===== src/rtl/tm_pkg.sv =====
// Shared types and helpers for the temporal multiply-accumulate engine.
// Helpers work on a fixed 64-bit carrier so that any DW/ACCW up to 64 can use them.
package tm_pkg;

    typedef enum logic [1:0] {
        ST_IDLE = 2'd0,
        ST_MUL  = 2'd1,
        ST_OUT  = 2'd2
    } tm_state_e;

    localparam int TM_MAXW = 64;

    typedef struct packed {
        logic               neg;
        logic [TM_MAXW-1:0] mag;
    } tm_abs_t;

    // Magnitude of the low dw bits of w; the most negative signed value maps to 2^(dw-1).
    function automatic tm_abs_t tm_abs(input logic [TM_MAXW-1:0] w,
                                       input int dw,
                                       input logic is_signed);
        logic [TM_MAXW-1:0] mask;
        tm_abs_t            r;
        mask  = (TM_MAXW'(1) << dw) - TM_MAXW'(1);
        r.neg = is_signed & w[dw-1];
        r.mag = r.neg ? ((~w + TM_MAXW'(1)) & mask) : (w & mask);
        return r;
    endfunction

    function automatic logic [TM_MAXW-1:0] tm_ext(input logic [TM_MAXW-1:0] a,
                                                  input int dw,
                                                  input logic is_signed);
        logic [TM_MAXW-1:0] r;
        for (int i = 0; i < TM_MAXW; i++) begin
            r[i] = (i < dw) ? a[i] : (is_signed & a[dw-1]);
        end
        return r;
    endfunction

endpackage


===== src/rtl/tm_lane.sv =====
// One accumulator lane: clear, add/subtract the captured activation per MUL cycle.
// Define TM_SAT_EN to saturate each add to the signed ACCW range instead of wrapping.
module tm_lane #(
    parameter int ACCW = 32
) (
    input  logic            clk,
    input  logic            rst,
    input  logic            clr_i,
    input  logic            add_en_i,
    input  logic            neg_i,
    input  logic [ACCW-1:0] a_ext_i,
    output logic [ACCW-1:0] acc_o
);

    logic [ACCW-1:0] acc_q;
    logic [ACCW-1:0] acc_d;
    logic [ACCW-1:0] acc_sum;

`ifdef TM_SAT_EN
    logic [ACCW:0] sum_g;

    // Guard bit disagreeing with the sign bit means the true result left the signed range.
    always_comb begin
        sum_g = neg_i ? ({acc_q[ACCW-1], acc_q} - {a_ext_i[ACCW-1], a_ext_i})
                      : ({acc_q[ACCW-1], acc_q} + {a_ext_i[ACCW-1], a_ext_i});
        if (sum_g[ACCW] != sum_g[ACCW-1]) begin
            acc_sum = sum_g[ACCW] ? {1'b1, {(ACCW-1){1'b0}}} : {1'b0, {(ACCW-1){1'b1}}};
        end else begin
            acc_sum = sum_g[ACCW-1:0];
        end
    end
`else
    assign acc_sum = neg_i ? (acc_q - a_ext_i) : (acc_q + a_ext_i);
`endif

    always_comb begin
        acc_d = acc_q;
        if (clr_i) begin
            acc_d = '0;
        end else if (add_en_i) begin
            acc_d = acc_sum;
        end
    end

    always_ff @(posedge clk) begin
        if (rst) begin
            acc_q <= '0;
        end else begin
            acc_q <= acc_d;
        end
    end

    assign acc_o = acc_q;

endmodule


===== src/rtl/tm_mac_seq.sv =====
// Multi-lane temporal MAC: each pair adds +/-A per lane for |W| cycles, accumulating until a last pair.
// Optional TM_SAT_EN (see tm_lane) switches lane accumulation from wrap-around to saturation.
module tm_mac_seq
    import tm_pkg::*;
#(
    parameter int DW    = 8,
    parameter int NLANE = 4,
    parameter int ACCW  = 32
) (
    input  logic                  clk,
    input  logic                  rst,
    input  logic                  in_valid,
    output logic                  in_ready,
    input  logic [NLANE*DW-1:0]   in_a,
    input  logic                  a_signed,
    input  logic [DW-1:0]         in_w,
    input  logic                  w_signed,
    input  logic                  in_last,
    output logic                  out_valid,
    input  logic                  out_ready,
    output logic [NLANE*ACCW-1:0] out_acc,
    output logic                  busy
);

    tm_state_e             state_q, state_d;
    logic [DW-1:0]         cnt_q, cnt_d;
    logic                  neg_q, neg_d;
    logic                  last_q, last_d;
    logic [ACCW-1:0]       a_ext_q [NLANE];
    logic                  accept;
    logic                  lane_clr;
    logic                  lane_add;
    tm_abs_t               abs_w;
    logic [DW-1:0]         wmag;
    logic [NLANE-1:0][TM_MAXW-1:0] ext_w;
    logic                  unused_bits;

    assign abs_w  = tm_abs(TM_MAXW'(in_w), DW, w_signed);
    assign wmag   = abs_w.mag[DW-1:0];
    assign accept = in_valid && in_ready;

    // Only the low ACCW/DW bits of the 64-bit helper results are consumed.
    assign unused_bits = ^{abs_w, ext_w};

    assign in_ready  = (state_q == ST_IDLE);
    assign out_valid = (state_q == ST_OUT);
    assign busy      = (state_q != ST_IDLE);

    always_comb begin
        state_d  = state_q;
        cnt_d    = cnt_q;
        neg_d    = neg_q;
        last_d   = last_q;
        lane_clr = 1'b0;
        lane_add = 1'b0;
        unique case (state_q)
            ST_IDLE: begin
                if (in_valid) begin
                    neg_d  = abs_w.neg;
                    last_d = in_last;
                    if (wmag != '0) begin
                        cnt_d   = wmag;
                        state_d = ST_MUL;
                    end else if (in_last) begin
                        state_d = ST_OUT;
                    end
                end
            end
            ST_MUL: begin
                lane_add = 1'b1;
                cnt_d    = cnt_q - DW'(1);
                if (cnt_q == DW'(1)) begin
                    state_d = last_q ? ST_OUT : ST_IDLE;
                end
            end
            ST_OUT: begin
                if (out_ready) begin
                    lane_clr = 1'b1;
                    state_d  = ST_IDLE;
                end
            end
            default: state_d = ST_IDLE;
        endcase
    end

    always_ff @(posedge clk) begin
        if (rst) begin
            state_q <= ST_IDLE;
            cnt_q   <= '0;
            neg_q   <= 1'b0;
            last_q  <= 1'b0;
        end else begin
            state_q <= state_d;
            cnt_q   <= cnt_d;
            neg_q   <= neg_d;
            last_q  <= last_d;
        end
    end

    generate
        for (genvar gi = 0; gi < NLANE; gi++) begin : g_lane
            assign ext_w[gi] = tm_ext(TM_MAXW'(in_a[gi*DW +: DW]), DW, a_signed);

            always_ff @(posedge clk) begin
                if (rst) begin
                    a_ext_q[gi] <= '0;
                end else if (accept) begin
                    a_ext_q[gi] <= ext_w[gi][ACCW-1:0];
                end
            end

            tm_lane #(
                .ACCW(ACCW)
            ) u_lane (
                .clk      (clk),
                .rst      (rst),
                .clr_i    (lane_clr),
                .add_en_i (lane_add),
                .neg_i    (neg_q),
                .a_ext_i  (a_ext_q[gi]),
                .acc_o    (out_acc[gi*ACCW +: ACCW])
            );
        end
    endgenerate

endmodule


===== config.mk =====
export PLATFORM = ihp-sg13g2
export DESIGN_NAME = tm_mac_seq
export DESIGN_NICKNAME = d
export VERILOG_FILES = /design/src/rtl/tm_pkg.sv /design/src/rtl/tm_lane.sv /design/src/rtl/tm_mac_seq.sv
export SDC_FILE = /design/constraint.sdc
export NUM_CORES = 1
export LEC_CHECK = 0
export BUFFER_PORTS_ARGS = -buffer_cell sg13g2_buf_1
export CAP_MARGIN = 20
export CORE_MARGIN = 17
export CORE_UTILIZATION = 35
export DETAILED_ROUTE_END_ITERATION = 6
export HOLD_SLACK_MARGIN = 0.12
export MAX_ROUTING_LAYER = Metal4
export PLACE_DENSITY_LB_ADDON = 0.1
export RECOVER_POWER = 100
export SLEW_MARGIN = 5
export SYNTH_ARGS = -nofsm -noshare
export SYNTH_HDL_FRONTEND = slang
export SYNTH_SLANG_ARGS = --single-unit

===== constraint.sdc =====
create_clock -name clk -period 3.85 [get_ports clk]
set_input_delay 0.77 -clock clk [delete_from_list [all_inputs] [get_ports clk]]
set_output_delay 0.77 -clock clk [all_outputs]
set_load 0.1 [all_outputs]

===== ihp-sg13g2_excerpts/config.mk =====
# From ihp-sg13g2/config.mk (excerpt)
# A value set with ?= is a default, which the design's own settings replace.
export DONT_USE_CELLS += \
sg13g2_lgcp_1 \
sg13g2_sighold \
sg13g2_slgcp_1 \
sg13g2_dfrbp_2
export IO_PLACER_V ?= Metal2
export IO_PLACER_H ?= Metal3
export MIN_ROUTING_LAYER    ?= Metal2
export MAX_ROUTING_LAYER    ?= Metal5

===== ihp-sg13g2_excerpts/tech.lef =====
# From ihp-sg13g2/lef/sg13g2_tech.lef (excerpt)
LAYER Metal1
  TYPE ROUTING ;
  DIRECTION HORIZONTAL ;
  PITCH 0.42 ;
  WIDTH 0.16 ;
END Metal1
LAYER Metal2
  TYPE ROUTING ;
  DIRECTION VERTICAL ;
  PITCH 0.48 ;
  WIDTH 0.20 ;
END Metal2
LAYER Metal3
  TYPE ROUTING ;
  DIRECTION HORIZONTAL ;
  PITCH 0.42 ;
  WIDTH 0.20 ;
END Metal3
LAYER Metal4
  TYPE ROUTING ;
  DIRECTION VERTICAL ;
  PITCH 0.48 ;
  WIDTH 0.20 ;
END Metal4
LAYER Metal5
  TYPE ROUTING ;
  DIRECTION HORIZONTAL ;
  PITCH 0.42 ;
  WIDTH 0.20 ;
END Metal5
# From ihp-sg13g2/lef/sg13g2_stdcell.lef (excerpt)
SITE CoreSite
  CLASS CORE ;
  SIZE 0.48 BY 3.78 ;
END CoreSite

===== ihp-sg13g2_excerpts/setRC.tcl =====
# From ihp-sg13g2/setRC.tcl (excerpt)
# kohm/um and pF/um, for estimates until the routed wires are extracted.
set_layer_rc -layer Metal2 -resistance 2.53519E-03 -capacitance 1.69121E-04
set_layer_rc -layer Metal3 -resistance 1.54329E-03 -capacitance 1.82832E-04
set_layer_rc -layer Metal4 -resistance 6.31424E-04 -capacitance 1.66454E-04
set_layer_rc -layer Metal5 -resistance 6.84051E-04 -capacitance 8.57431E-05
set_wire_rc -signal -resistance 2.07259E-03 -capacitance 1.73072E-04
set_wire_rc -clock -resistance 2.48603E-03 -capacitance 1.44812E-04

===== ihp-sg13g2_excerpts/cells.lib =====
/* Excerpt of the cell library that the flow read, with its values unchanged. Cells: for some kinds
   of gate, the type with the most instances after synthesis of run 1. It also covers part of the
   worst setup path after synthesis of run 1. Delay tables are given for some arcs of that path.
   Everything else is left out. */
/* ihp-sg13g2/lib/sg13g2_stdcell_typ_1p20V_25C.lib */
library (sg13g2_stdcell_typ_1p20V_25C) {
  delay_model : table_lookup;
  capacitive_load_unit (1,pf);
  leakage_power_unit : "1pW";
  time_unit : "1ns";
  voltage_unit : "1V";
  nom_temperature : 25;
  nom_voltage : 1.2;
  operating_conditions (sg13g2_stdcell_typ_1p20V_25C) {
    process : 1;
    temperature : 25;
    voltage : 1.2;
  }
  lu_table_template (TIMING_DELAY_7x7ds1) {
    variable_1 : input_net_transition;
    variable_2 : total_output_net_capacitance;
  }
  cell (sg13g2_buf_1) {
    area : 7.2576;
    cell_leakage_power : 110.317;
    pin (X) {
      direction : "output";
      function : "A";
      max_capacitance : 0.3;
      timing () {
        related_pin : "A";
        timing_sense : positive_unate;
        timing_type : combinational;
        cell_fall (TIMING_DELAY_7x7ds1) {
          index_1 ("0.0186, 0.0966, 0.174, 0.3294, 0.6408, 1.263, 2.5074");
          index_2 ("0.001, 0.0234, 0.039, 0.0648, 0.108, 0.18, 0.3");
          values ( \
            "0.0526983, 0.107891, 0.142774, 0.200168, 0.296146, 0.455843, 0.722237", \
            "0.0854813, 0.142136, 0.177085, 0.234525, 0.330515, 0.491617, 0.756459", \
            "0.105421, 0.163464, 0.198522, 0.256115, 0.352066, 0.511884, 0.778005", \
            "0.132725, 0.194589, 0.229552, 0.287209, 0.383192, 0.54323, 0.809102", \
            "0.16867, 0.237272, 0.27227, 0.32979, 0.425438, 0.585066, 0.851331", \
            "0.212305, 0.292907, 0.329177, 0.387075, 0.482603, 0.641712, 0.908017", \
            "0.262584, 0.362418, 0.402889, 0.463657, 0.559591, 0.719389, 0.985341" \
          );
        }
      }
    }
    pin (A) {
      direction : "input";
      capacitance : 0.00226339;
      rise_capacitance : 0.00229273;
      fall_capacitance : 0.00223405;
    }
  }
  cell (sg13g2_dfrbpq_1) {
    area : 48.9888;
    cell_leakage_power : 510.516;
    pin (Q) {
      direction : "output";
      function : "IQ";
      max_capacitance : 0.3;
      timing () {
        related_pin : "CLK";
        timing_sense : non_unate;
        timing_type : rising_edge;
        cell_fall (TIMING_DELAY_7x7ds1) {
          index_1 ("0.0186, 0.0966, 0.174, 0.3294, 0.6408, 1.263, 2.5074");
          index_2 ("0.001, 0.0234, 0.039, 0.0648, 0.108, 0.18, 0.3");
          values ( \
            "0.154285, 0.209118, 0.243731, 0.300859, 0.396453, 0.555453, 0.820278", \
            "0.191894, 0.246853, 0.281603, 0.338701, 0.434144, 0.593605, 0.857955", \
            "0.217177, 0.272107, 0.306819, 0.363899, 0.459339, 0.618299, 0.883161", \
            "0.253708, 0.308658, 0.343414, 0.400468, 0.495945, 0.654813, 0.919667", \
            "0.304544, 0.359502, 0.394272, 0.451322, 0.546755, 0.705678, 0.97054", \
            "0.373717, 0.428682, 0.463415, 0.520528, 0.615938, 0.774976, 1.03977", \
            "0.460282, 0.51517, 0.549932, 0.607023, 0.702482, 0.861511, 1.12629" \
          );
        }
      }
    }
    pin (CLK) {
      direction : "input";
      capacitance : 0.00276968;
      rise_capacitance : 0.00296935;
      fall_capacitance : 0.00253673;
    }
    pin (D) {
      direction : "input";
      capacitance : 0.00141962;
      rise_capacitance : 0.00140953;
      fall_capacitance : 0.00142972;
    }
    pin (RESET_B) {
      direction : "input";
      capacitance : 0.00508666;
      rise_capacitance : 0.00509659;
      fall_capacitance : 0.00507838;
    }
    ff (IQ,IQN) {
      clear : "RESET_B'";
      clocked_on : "CLK";
      next_state : "D";
    }
  }
  cell (sg13g2_nand2_1) {
    area : 7.2576;
    cell_leakage_power : 81.2456;
    pin (Y) {
      direction : "output";
      function : "!(A*B)";
      max_capacitance : 0.3;
    }
    pin (A) {
      direction : "input";
      capacitance : 0.00288593;
      rise_capacitance : 0.00292764;
      fall_capacitance : 0.00284422;
    }
    pin (B) {
      direction : "input";
      capacitance : 0.00297812;
      rise_capacitance : 0.00309603;
      fall_capacitance : 0.0028602;
    }
  }
  cell (sg13g2_nor2_1) {
    area : 7.2576;
    cell_leakage_power : 82.9235;
    pin (Y) {
      direction : "output";
      function : "!(A+B)";
      max_capacitance : 0.3;
    }
    pin (A) {
      direction : "input";
      capacitance : 0.00304068;
      rise_capacitance : 0.00301218;
      fall_capacitance : 0.00306918;
    }
    pin (B) {
      direction : "input";
      capacitance : 0.00291906;
      rise_capacitance : 0.00299277;
      fall_capacitance : 0.00284534;
    }
  }
}

# The excerpt's cells in the synthesized netlist of run 1
[synth_cell_usage]
columns = ["cell", "count", "area_um2"]
rows = [
  ["buf_1", 220, 1596.7],
  ["nor2_1", 212, 1538.6],
  ["dfrbpq_1", 176, 8622.0],
  ["nand2_1", 169, 1226.5],
  ["types not in the excerpt (33)", 1323, 14738.9],
  ["all cells", 2100, 27722.7],
]

# Worst setup path after synthesis of run 1, arc by arc
# Ideal clock, no wire load.
[synth_launch]
path_type = "register to output"
launch_clock_arrival_ns = 0.0000
[synth_arcs]
columns = ["cell", "arc", "edge_in_out", "in_slew_ns", "load_pF", "arc_delay_ns", "out_arrival_ns"]
rows = [
  ["dfrbpq_1", "CLK to Q", "rise to fall", 0.0000, 0.0022, 0.1483, 0.1483],
  ["buf_1", "A to X", "fall to fall", 0.0180, 0.0187, 0.0962, 0.2445],
  ["nor2_1", "B to Y", "fall to rise", 0.0662, 0.1086, 0.6801, 0.9246],
  ["inv_1", "A to Y", "rise to fall", 0.8913, 0.1000, 0.6570, 1.5816],
]
[synth_capture]
arrival_ns = 1.5816
required_ns = 3.0800
slack_ns = 1.4984

==> impl_metrics.toml, run 1 <==
[critical_path]
crit_path_max_incr_delay_ns = 0.57
critPathMaxFanout = 8
cp_slowest_cell = "a221oi_1"
critical_path_class = "reg2reg"
path_cells = "nor4_1 -> a21oi_1 -> xnor2_1 -> nor3_1 -> nand4_1 -> a221oi_1 -> o21ai_1 -> nor4_1 -> a21oi_1 -> mux2_1"
path_buf_inv = 0
cp.arrival_ns = 3.26
end_kind = "flip-flop"
r2r_cells = 10
critical-path-top-delay-family = "compound AO/OA/AOI/OAI gates"
critPathRequiredTime_ns = 4.04
cp.depth = 10
startpoint_type = "flip-flop"

[cts]
cts_setup_buffers = 0
tritoncts = "built"
numCtsBuffers = 49
clk_latency_ns = 0.30
cts_buffer_depth = 3
root_buffer = "buf_16"
cts_max_level = 5
post_cts_resize_count = 0
cts_sinks = 176
clkTransAtPathRegs_ns = 0.02
ctsHoldBuffers = 0

[timing]
slew_viol_final = 0
setup_viol = 0
fin_crit_ns = 3.07
drv_fanout = 1
whs_ns = 0.296
fmax_ghz = 0.326
period_share = 0.798
timing.final.ws_setup_ns = 0.778
final_hold_viol_count = 0
fin_setup_tns_ns = 0
worst_slew_pin_slew_ns = 0.700
slew_headroom = 0.721
rsz0062_at_grt = "no"
skew_ns = 0.0109

[final_layout]
final_common_cell = "buf_1"
nets = 2371
synthToLayoutAreaGrowth_pct = 10.2
fin_cells = 2338
layout_common_cells = "buf_1 (310), nor2_1 (212), dfrbpq_1 (176), tiehi (176), nand2_1 (170)"
drive_gt1_frac = 0.0304
insertedDiodeCount = 0

[drt]
num_vias = 14251
wl_per_cell_um = 26.8
ant_nets = 0
route.detailed.drc = 0
via_per_inst = 6.10
first_pass_iters = 5
dr.first_iter.drc_count = 781
routed_wl_mm = 62.7

[yosys]
synth_compound_area_frac = 0.143
synth_comb_area_leader = "simple AND/OR/NAND/NOR gates"
synth-simple-area-share = 0.335
ys_warn_count = 1
ys_seq_elements = 176
ys.flop_type = "dfrbpq_1"
synthXorXnorAreaFrac = 0.0545
synthCells = 2100
synthMuxAreaShare = 0.0380
avgSynthCellArea_um2 = 13.2
ys_seq_area_frac = 0.311
synth_cell_types = 37
synth_area_mm2 = 0.0277

[die]
die_w_um = 315
std_cell_rows = 73
n_tap_cell = 0
start_util = 0.358
io-pin-count = 178
fp.dieArea_mm2 = 0.0995
core-area_mm2 = 0.0775
die_height_um = 315

[power]
leakage_uw = 3.03
total_power_uw = 8290
power_density_mw_per_mm2 = 271
peakVddDrop_uv = 5800

[global_routing]
grt_pass1_wl_mm = 97.4
antenna_found_initial = 0
grt_pass1_vias = 14646
grt_max_degree = 17
gr-usage-all-layers = 0.114
grt-ovfl-total = 0

[placed_design]
io_buffers = 177
dpl_worst_slack_ns = 0.976
dpl.hpwl_mm = 50.2
post-place-cells = 2273
finalWeightedCongestion = 0.629

[hold_path]
min_path_type = "reg2reg"
hold_depth = 2

[outcome]
status = "finished, violations left"
violations = "fanout limit"

[job]
maxCapViolCount = 0
[worst paths after layout]
| path | from | to | slack [ns] |
|---|---|---|---|
| max | a_ext_q[3][1] | g_lane[3].u_lane.acc_o[27] | 0.78 |
| min | last_q | last_q | 0.30 |
| max reg2reg | a_ext_q[3][1] | g_lane[3].u_lane.acc_o[27] | 0.78 |
| min reg2reg | last_q | last_q | 0.30 |
[layer usage]
layer	share of wire	global-route usage	up-vias	routed length, um
Metal1	-	-	7530	-
Metal2	0.50	0.192	6502	31500
Metal3	0.48	0.141	219	29900
Metal4	0.020	0.000727	0	1290
Metal5	0	-	-	0
[worst min-delay path, stage by stage, from the launching register on]
cell and delay [ns]:
dfrbpq_1 0.17, nand2_1 0.04, a21oi_1 0.05
[synth_stat cells, types with 27 or more instances]
library cell / number / share of area
or3_1: 42 / 0.019
buf_1: 220 / 0.058
nand2b_1: 54 / 0.018
nor4_1: 31 / 0.012
nor3_1: 78 / 0.026
nand2_1: 169 / 0.044
a22oi_1: 34 / 0.013
a21oi_1: 153 / 0.050
xnor2_1: 84 / 0.044
or2_1: 33 / 0.011
nand3_1: 91 / 0.030
dfrbpq_1: 176 / 0.31
buf_2: 50 / 0.016
inv_1: 62 / 0.012
o21ai_1: 115 / 0.038
buf_4: 29 / 0.015
nor2_1: 212 / 0.055
a221oi_1: 27 / 0.014
and2_1: 83 / 0.027
mux2_1: 56 / 0.037
and3_1: 36 / 0.016
a21o_1: 46 / 0.021
nand4_1: 65 / 0.026
[power by group]
group,switching [uW],total (uW),internal (uW)
clock,748,2610,1860
sequential,228,3040,2810
combinational,1860,2640,784
[sequential cells by signal (all words and copies together), names as in the netlist]
name / flops
neg_q: 1
cnt_q: 8
g_lane.u_lane.acc_o: 128
state_q: 2
last_q: 1
a_ext_q: 36
[logic make-up (layout without fill, tap and decap cells)]
logic type                Yosys count  after routing
buffers and inverters             376            439
AOI/OAI and AO/OA                 388            388
muxes                              57             57
xor gates and xnor gates          104            104
DFF                               176            176
and+or+nand+nor                   998            998
other                               1            176
[through the flow]
stage / util / area, um2
after detailed placement: 0.366 / 28300
after global routing: 0.394 / 30500
after floorplan: - / 29000
final: 0.394 / 30500
after global placement: 0.366 / 28300
after CTS: 0.395 / 30600
[final cells by class]
cell class / instances / area [um2]
Sequential cell: 176 / 8620
Fill cell: 5101 / 46900
Multi-Input combinational cell: 1547 / 15700
Clock inverter: 16 / 87.1
Timing Repair Buffer: 312 / 2270
Tie cell: 176 / 1280
Inverter: 62 / 337
Clock buffer: 49 / 2220
No activity file was read; power rests on OpenSTA's default activity.
==> run 2: changes to the inputs <==
--- a/config.mk
+++ b/config.mk
@@ -5,6 +5,7 @@
 export SDC_FILE = /design/constraint.sdc
 export NUM_CORES = 1
 export LEC_CHECK = 0
+export ABC_AREA = 1
 export BUFFER_PORTS_ARGS = -buffer_cell sg13g2_buf_1
 export CAP_MARGIN = 20
 export CORE_MARGIN = 17
==> constraint.sdc (replaced) <==
create_clock -name clk -period 3 [get_ports clk]
set_input_delay 0.6 -clock clk [delete_from_list [all_inputs] [get_ports clk]]
set_output_delay 0.6 -clock clk [all_outputs]
set_load 0.1 [all_outputs]
==> run 2 against run 1 <==
The flow still finishes with violations (fanout limit). Worst hold slack improved by 0.015 ns. Area after synthesis down 12%. Global-route usage shrank 1.2 points. Non-clock buffer count fell by 28. Critical endpoint is now g_lane[1].u_lane.acc_o[30]. Critical path type unchanged. Highest routed layer unchanged.
==> impl_metrics.toml, run 2 <==
[die]
n_tap_cell = 0
fp.dieArea_mm2 = 0.0889
std_cell_rows = 69
io-pin-count = 178
core-area_mm2 = 0.0687
start_util = 0.355
die_height_um = 298
die_w_um = 298

[yosys]
synth_area_mm2 = 0.0244
yosys.cell_count.top_type = "o21ai_1"
ys.flop_type = "dfrbpq_1"
synth_comb_area_leader = "simple AND/OR/NAND/NOR gates"
synth_compound_area_frac = 0.172
ys_seq_elements = 176
synth_common_cells = "o21ai_1 (255), nand2_1 (220), a21oi_1 (193), xnor2_1 (184), inv_1 (181)"
synth_top_cell_by_area = "dfrbpq_1"
synthMuxAreaShare = 0
ys_warn_count = 1
synthTopCellsByArea = "dfrbpq_1 (35%), xnor2_1 (11%), o21ai_1 (9.5%)"
synthCells = 1845
synth_top_area_frac = 0.353
synth_cell_types = 38
avgSynthCellArea_um2 = 13.2
ys_seq_area_frac = 0.353
synth-simple-area-share = 0.228
synthXorXnorAreaFrac = 0.135

[timing]
final_hold_viol_count = 0
slew_viol_final = 0
rsz0062_at_grt = "no"
drv_fanout = 1
fin_crit_ns = 2.67
period_share = 0.891
setup_viol = 0
slew_headroom = 0.812
fin_setup_tns_ns = 0
timing.final.ws_setup_ns = 0.326
skew_ns = 0.00538
fmax_ghz = 0.374
worst_slew_pin_slew_ns = 0.470

[final_layout]
synthToLayoutAreaGrowth_pct = 13.3
layout_common_cells = "buf_1 (278), o21ai_1 (255), nand2_1 (238)"
largest_reg_flops = 128
nets = 2259
insertedDiodeCount = 0
num-fill-cells = 4534
post-route-util = 0.403
drive_gt1_frac = 0.0836
final_common_cell = "buf_1"

[drt]
first_pass_iters = 5
wl_per_cell_um = 22.3
route.detailed.drc = 0
ant_nets = 0
num_vias = 11848
via_per_inst = 5.32
dr.first_iter.drc_count = 504
routed_wl_mm = 49.7

[power]
power_density_mw_per_mm2 = 423
peakVddDrop_uv = 14900
total_power_uw = 11700
leakage_uw = 2.66

[critical_path]
startpoint_type = "flip-flop"
crit_top_cell = "nand2_1"
critical_path_class = "reg2reg"
r2r_cells = 31
critPathMaxFanout = 8
ff2ff_setup_slack_ns = 0.33
timing.rr.end = "g_lane[1].u_lane.acc_o[30]"
end_kind = "flip-flop"
r2r_start = "neg_q"
critPathRequiredTime_ns = 3.25
crit_path_max_incr_delay_ns = 0.24
cp.arrival_ns = 2.93
cp_slowest_cell = "dfrbpq_1"

[cts]
root_buffer = "buf_8"
clk_latency_ns = 0.38
tritoncts = "built"
cts_max_level = 5
cts_buffer_depth = 3
post_cts_resize_count = 0
clkTransAtPathRegs_ns = 0.03
numCtsBuffers = 49
cts_setup_buffers = 0
cts_sinks = 176
ctsHoldBuffers = 0

[global_routing]
grt-ovfl-total = 0
antenna_found_initial = 0
grt_pass1_wl_mm = 78.3
grt_max_degree = 17
gr-usage-all-layers = 0.102
grt_pass1_vias = 12119

[placed_design]
dpl_worst_slack_ns = 0.366
dpl.hpwl_mm = 40.2
finalWeightedCongestion = 0.620
io_buffers = 177

[outcome]
status = "finished, violations left"
violations = "fanout limit"

[hold_path]
min_to = "last_q"
hold_depth = 2
min-delay-start = "last_q"
min_path_type = "reg2reg"

[job]
maxCapViolCount = 0
run 2: changes by cell type after synthesis, moves of 51 or more:
cell     previous run  this run
xnor2_1            84       184
nand2_1           169       220
buf_1             220       105
nor3_1             78        24
mux2_1             56         0
nor2_1            212       112
nand4_1            65         9
and2_1             83        23
nand2_2             2        95
o21ai_1           115       255
inv_1              62       181
run 2: cell families (layout without fill, tap and decap cells):
| logic type | count (synthesis) | in the layout |
|---|---|---|
| other cells | 1 | 176 |
| xor+xnor | 227 | 227 |
| buf+inv | 339 | 545 |
| flops | 176 | 176 |
| simple gates | 644 | 644 |
| compound gates | 458 | 458 |
run 2: power breakdown:
group | internal (uW) | switching (uW) | total (uW)
combinational | 1630 | 3560 | 5200
clock | 1600 | 837 | 2440
sequential | 3760 | 318 | 4080
total | 6990 | 4720 | 11700
run 2: worst max-delay path: cells and delay by family (launching register included):
kind,cells,cell delay (ns)
DFF,1,0.24
AOI/OAI and AO/OA,2,0.24
and+or+nand+nor,28,1.88
buffers and inverters,1,0.22
run 2: metrics by stage:
stage / std cells / hold slack (ns) / instance area, um2
2_1_floorplan: 2020 / 0.281 / 25700
3_3_place_gp: 2161 / 0.306 / 26200
3_5_place_dp: 2161 / 0.308 / 26200
4_1_cts: 2226 / 0.317 / 27800
5_1_grt: 2226 / 0.332 / 27700
6_report: 2226 / 0.311 / 27700
run 2: routing by layer:
layer | global-route usage | wire (um)
Metal2 | 0.180 | 26800
Metal5 | - | 0
Metal3 | 0.120 | 22300
Metal4 | 0 | 623
run 2: how the worst max path moves through the flow:
| stage | startpoint | endpoint | depth (start not counted) |
|---|---|---|---|
| after global routing | a_ext_q[3][0] | g_lane[3].u_lane.acc_o[31] | 28 |
| final | neg_q | g_lane[1].u_lane.acc_o[30] | 31 |
| after global placement | a_ext_q[0][0] | g_lane[0].u_lane.acc_o[31] | 23 |
| after detailed placement | a_ext_q[0][0] | g_lane[0].u_lane.acc_o[30] | 23 |
| after floorplan | state_q[0] | a_ext_q[0][4] | 10 |
| after CTS | a_ext_q[0][0] | g_lane[0].u_lane.acc_o[30] | 23 |
run 2: final cells by class:
class | count | area [um2] | area share
clock buffer | 49 | 1500 | 0.0544
multi-input combinational | 1329 | 13000 | 0.469
inverter | 196 | 1110 | 0.0403
sequential | 176 | 8620 | 0.312
tie | 176 | 1280 | 0.0462
timing repair buffer | 284 | 2080 | 0.0751
clock inverter | 16 | 87.1 | 0.00315
==> run 3: changes to the inputs <==
--- a/config.mk
+++ b/config.mk
@@ -5,7 +5,6 @@
 export SDC_FILE = /design/constraint.sdc
 export NUM_CORES = 1
 export LEC_CHECK = 0
-export ABC_AREA = 1
 export BUFFER_PORTS_ARGS = -buffer_cell sg13g2_buf_1
 export CAP_MARGIN = 20
 export CORE_MARGIN = 17
==> run 3 against run 2 <==
The flow still finishes with violations (fanout limit). Cell area is 11% higher. Combinational power decreased by 34%. Worst hold slack lost 0.020 ns. Final cell count is 5.5% higher. Clock skew up 0.0038 ns. Setup slack worse by 0.050 ns. Non-clock buffer count grew 38. Register-to-register slack worse by 0.05 ns. Clock power rose by 37%. Critical path type unchanged. Die area increased by 12%. Clock-buffer cell count did not move.
==> impl_metrics.toml, run 3 (synthesis gave the netlist of run 1 again) <==
[outcome]
status = "finished, violations left"
violations = "fanout limit"

[timing]
fin_crit_ns = 2.72
slew_headroom = 0.753
skew_ns = 0.00913
period_share = 0.908
rsz0062_at_grt = "no"
slew_viol_final = 0
fmax_ghz = 0.367
setup_viol = 0
final_hold_viol_count = 0
fin_setup_tns_ns = 0
worst_slew_pin_slew_ns = 0.618
drv_fanout = 1

[final_layout]
synthToLayoutAreaGrowth_pct = 10.6
multi_input_area_mm2 = 0.0158
insertedDiodeCount = 0
largest_reg_flops = 128
layout_common_cells = "buf_1 (316), nor2_1 (212), dfrbpq_1 (176), tiehi (176), nand2_1 (169)"
ff_latch_area_mm2 = 0.00862
nets = 2381
drive_gt1_frac = 0.0336
num-fill-cells = 5090
final_common_cell = "buf_1"

[cts]
post_cts_resize_count = 0
root_buffer = "buf_16"
numCtsBuffers = 49
cts_sinks = 176
tritoncts = "built"
clkTransAtPathRegs_ns = 0.02
cts_setup_buffers = 0
ctsHoldBuffers = 0
cts_buffer_depth = 3
clk_latency_ns = 0.31
cts_max_level = 5

[critical_path]
ff2ff_setup_slack_ns = 0.28
startpoint_type = "flip-flop"
r2r_start = "neg_q"
critPathRequiredTime_ns = 3.19
cp.arrival_ns = 2.91
critPathCapture = "g_lane[0].u_lane.acc_o[28]"
r2r_cells = 13
timing.rr.end = "g_lane[0].u_lane.acc_o[28]"
critical_path_class = "reg2reg"
setup.worst_path.start = "neg_q"
critPathMaxFanout = 8
end_kind = "flip-flop"

[global_routing]
grt_pass1_vias = 14845
gr-usage-all-layers = 0.115
grt_max_degree = 17
antenna_found_initial = 0
grt_pass1_wl_mm = 99.1
grt-ovfl-total = 0

[power]
pwr-share-comb = 0.319
clkPwrFrac = 0.314
peakVddDrop_uv = 7750
leakage_uw = 3.03
p_switching_uw = 3660
swShare = 0.343
total_power_uw = 10700
internal-power_uw = 7010
power_density_mw_per_mm2 = 348
seq_power_share = 0.366

[die]
core-area_mm2 = 0.0775
n_tap_cell = 0
io-pin-count = 178
die_w_um = 315
start_util = 0.358
fp.dieArea_mm2 = 0.0995
std_cell_rows = 73
die_height_um = 315

[placed_design]
io_buffers = 177
dpl.hpwl_mm = 50.7
finalWeightedCongestion = 0.636

[drt]
wl_per_cell_um = 27.0
num_vias = 14374
highest-signal-layer = "Metal4"
dr.first_iter.drc_count = 674
via_per_inst = 6.12
routed_wl_mm = 63.3
route.detailed.drc = 0
wl_metal2_mm = 31.4
ant_nets = 0
first_pass_iters = 4
dr_wl_metal4_mm = 1.65
route.metal3.wl_mm = 30.3

[job]
maxCapViolCount = 0

[hold_path]
min-delay-start = "a_ext_q[0][4]"
min_path_type = "reg2reg"
## run 3: changes by cell type in the layout (fill, tap and decap cells not counted), sizes merged, moves of 56 or more
cell	change
and2	+59
nand2	-144
o21ai	-140
mux2	+56
nand4	+56
nor2	+76
inv	-134
nor3	+60
xnor2	-100
## run 3: worst min path at each step
stage                         end  slack [ns]  depth (start not counted)
global route        a_ext_q[0][4]        0.32                          2
floorplan                  last_q        0.28                          2
CTS                 a_ext_q[0][4]        0.30                          2
global placement           last_q        0.29                          2
finish              a_ext_q[0][4]        0.29                          2
detailed placement  a_ext_q[0][4]        0.29                          2
## run 3: worst max-delay path, stage by stage, from the launching register on
cell      delay (ns)
dfrbpq_1        0.24
buf_1           0.22
buf_2           0.19
buf_1           0.17
a21oi_1         0.08
xnor2_1         0.22
xnor2_1         0.27
and2_1          0.15
a221oi_1        0.28
buf_1           0.20
buf_1           0.20
nor3_1          0.09
o21ai_1         0.14
mux2_1          0.18
## run 3: routing by layer
layer   track usage  vias up
Metal4     0.000727        0
Metal5            -        -
Metal1            -     7556
Metal2        0.194     6530
Metal3        0.144      288
## run 3: power by group through the flow
stage	clock (uW)	sequential, uW	combinational (uW)
after floorplan	0	4620	2280
after global placement	0	3930	3400
after detailed placement	0	3940	3420
after CTS	3420	3910	3430
after global routing	3530	3960	3720
final	3350	3910	3410
## run 3: stage by stage
stage / cells / hold slack (ns) / setup WS (ns) / utilization / area [um2]
3_3_place_gp: 2283 / 0.293 / 0.390 / 0.367 / 28400
6_report: 2348 / 0.291 / 0.276 / 0.396 / 30700
2_1_floorplan: 2275 / 0.278 / 0.684 / - / 29000
5_1_grt: 2348 / 0.323 / 0.0572 / 0.396 / 30700
4_1_cts: 2348 / 0.297 / 0.347 / 0.397 / 30700
3_5_place_dp: 2283 / 0.290 / 0.326 / 0.367 / 28400
## run 3: area by class of cell
type                       instances  share of cell area
sequential                       176               0.281
clock buffer                      49              0.0725
clock inverter                    16             0.00284
tie                              176              0.0417
multi-input combinational       1547               0.514
timing repair buffer             322              0.0768
inverter                          62              0.0110
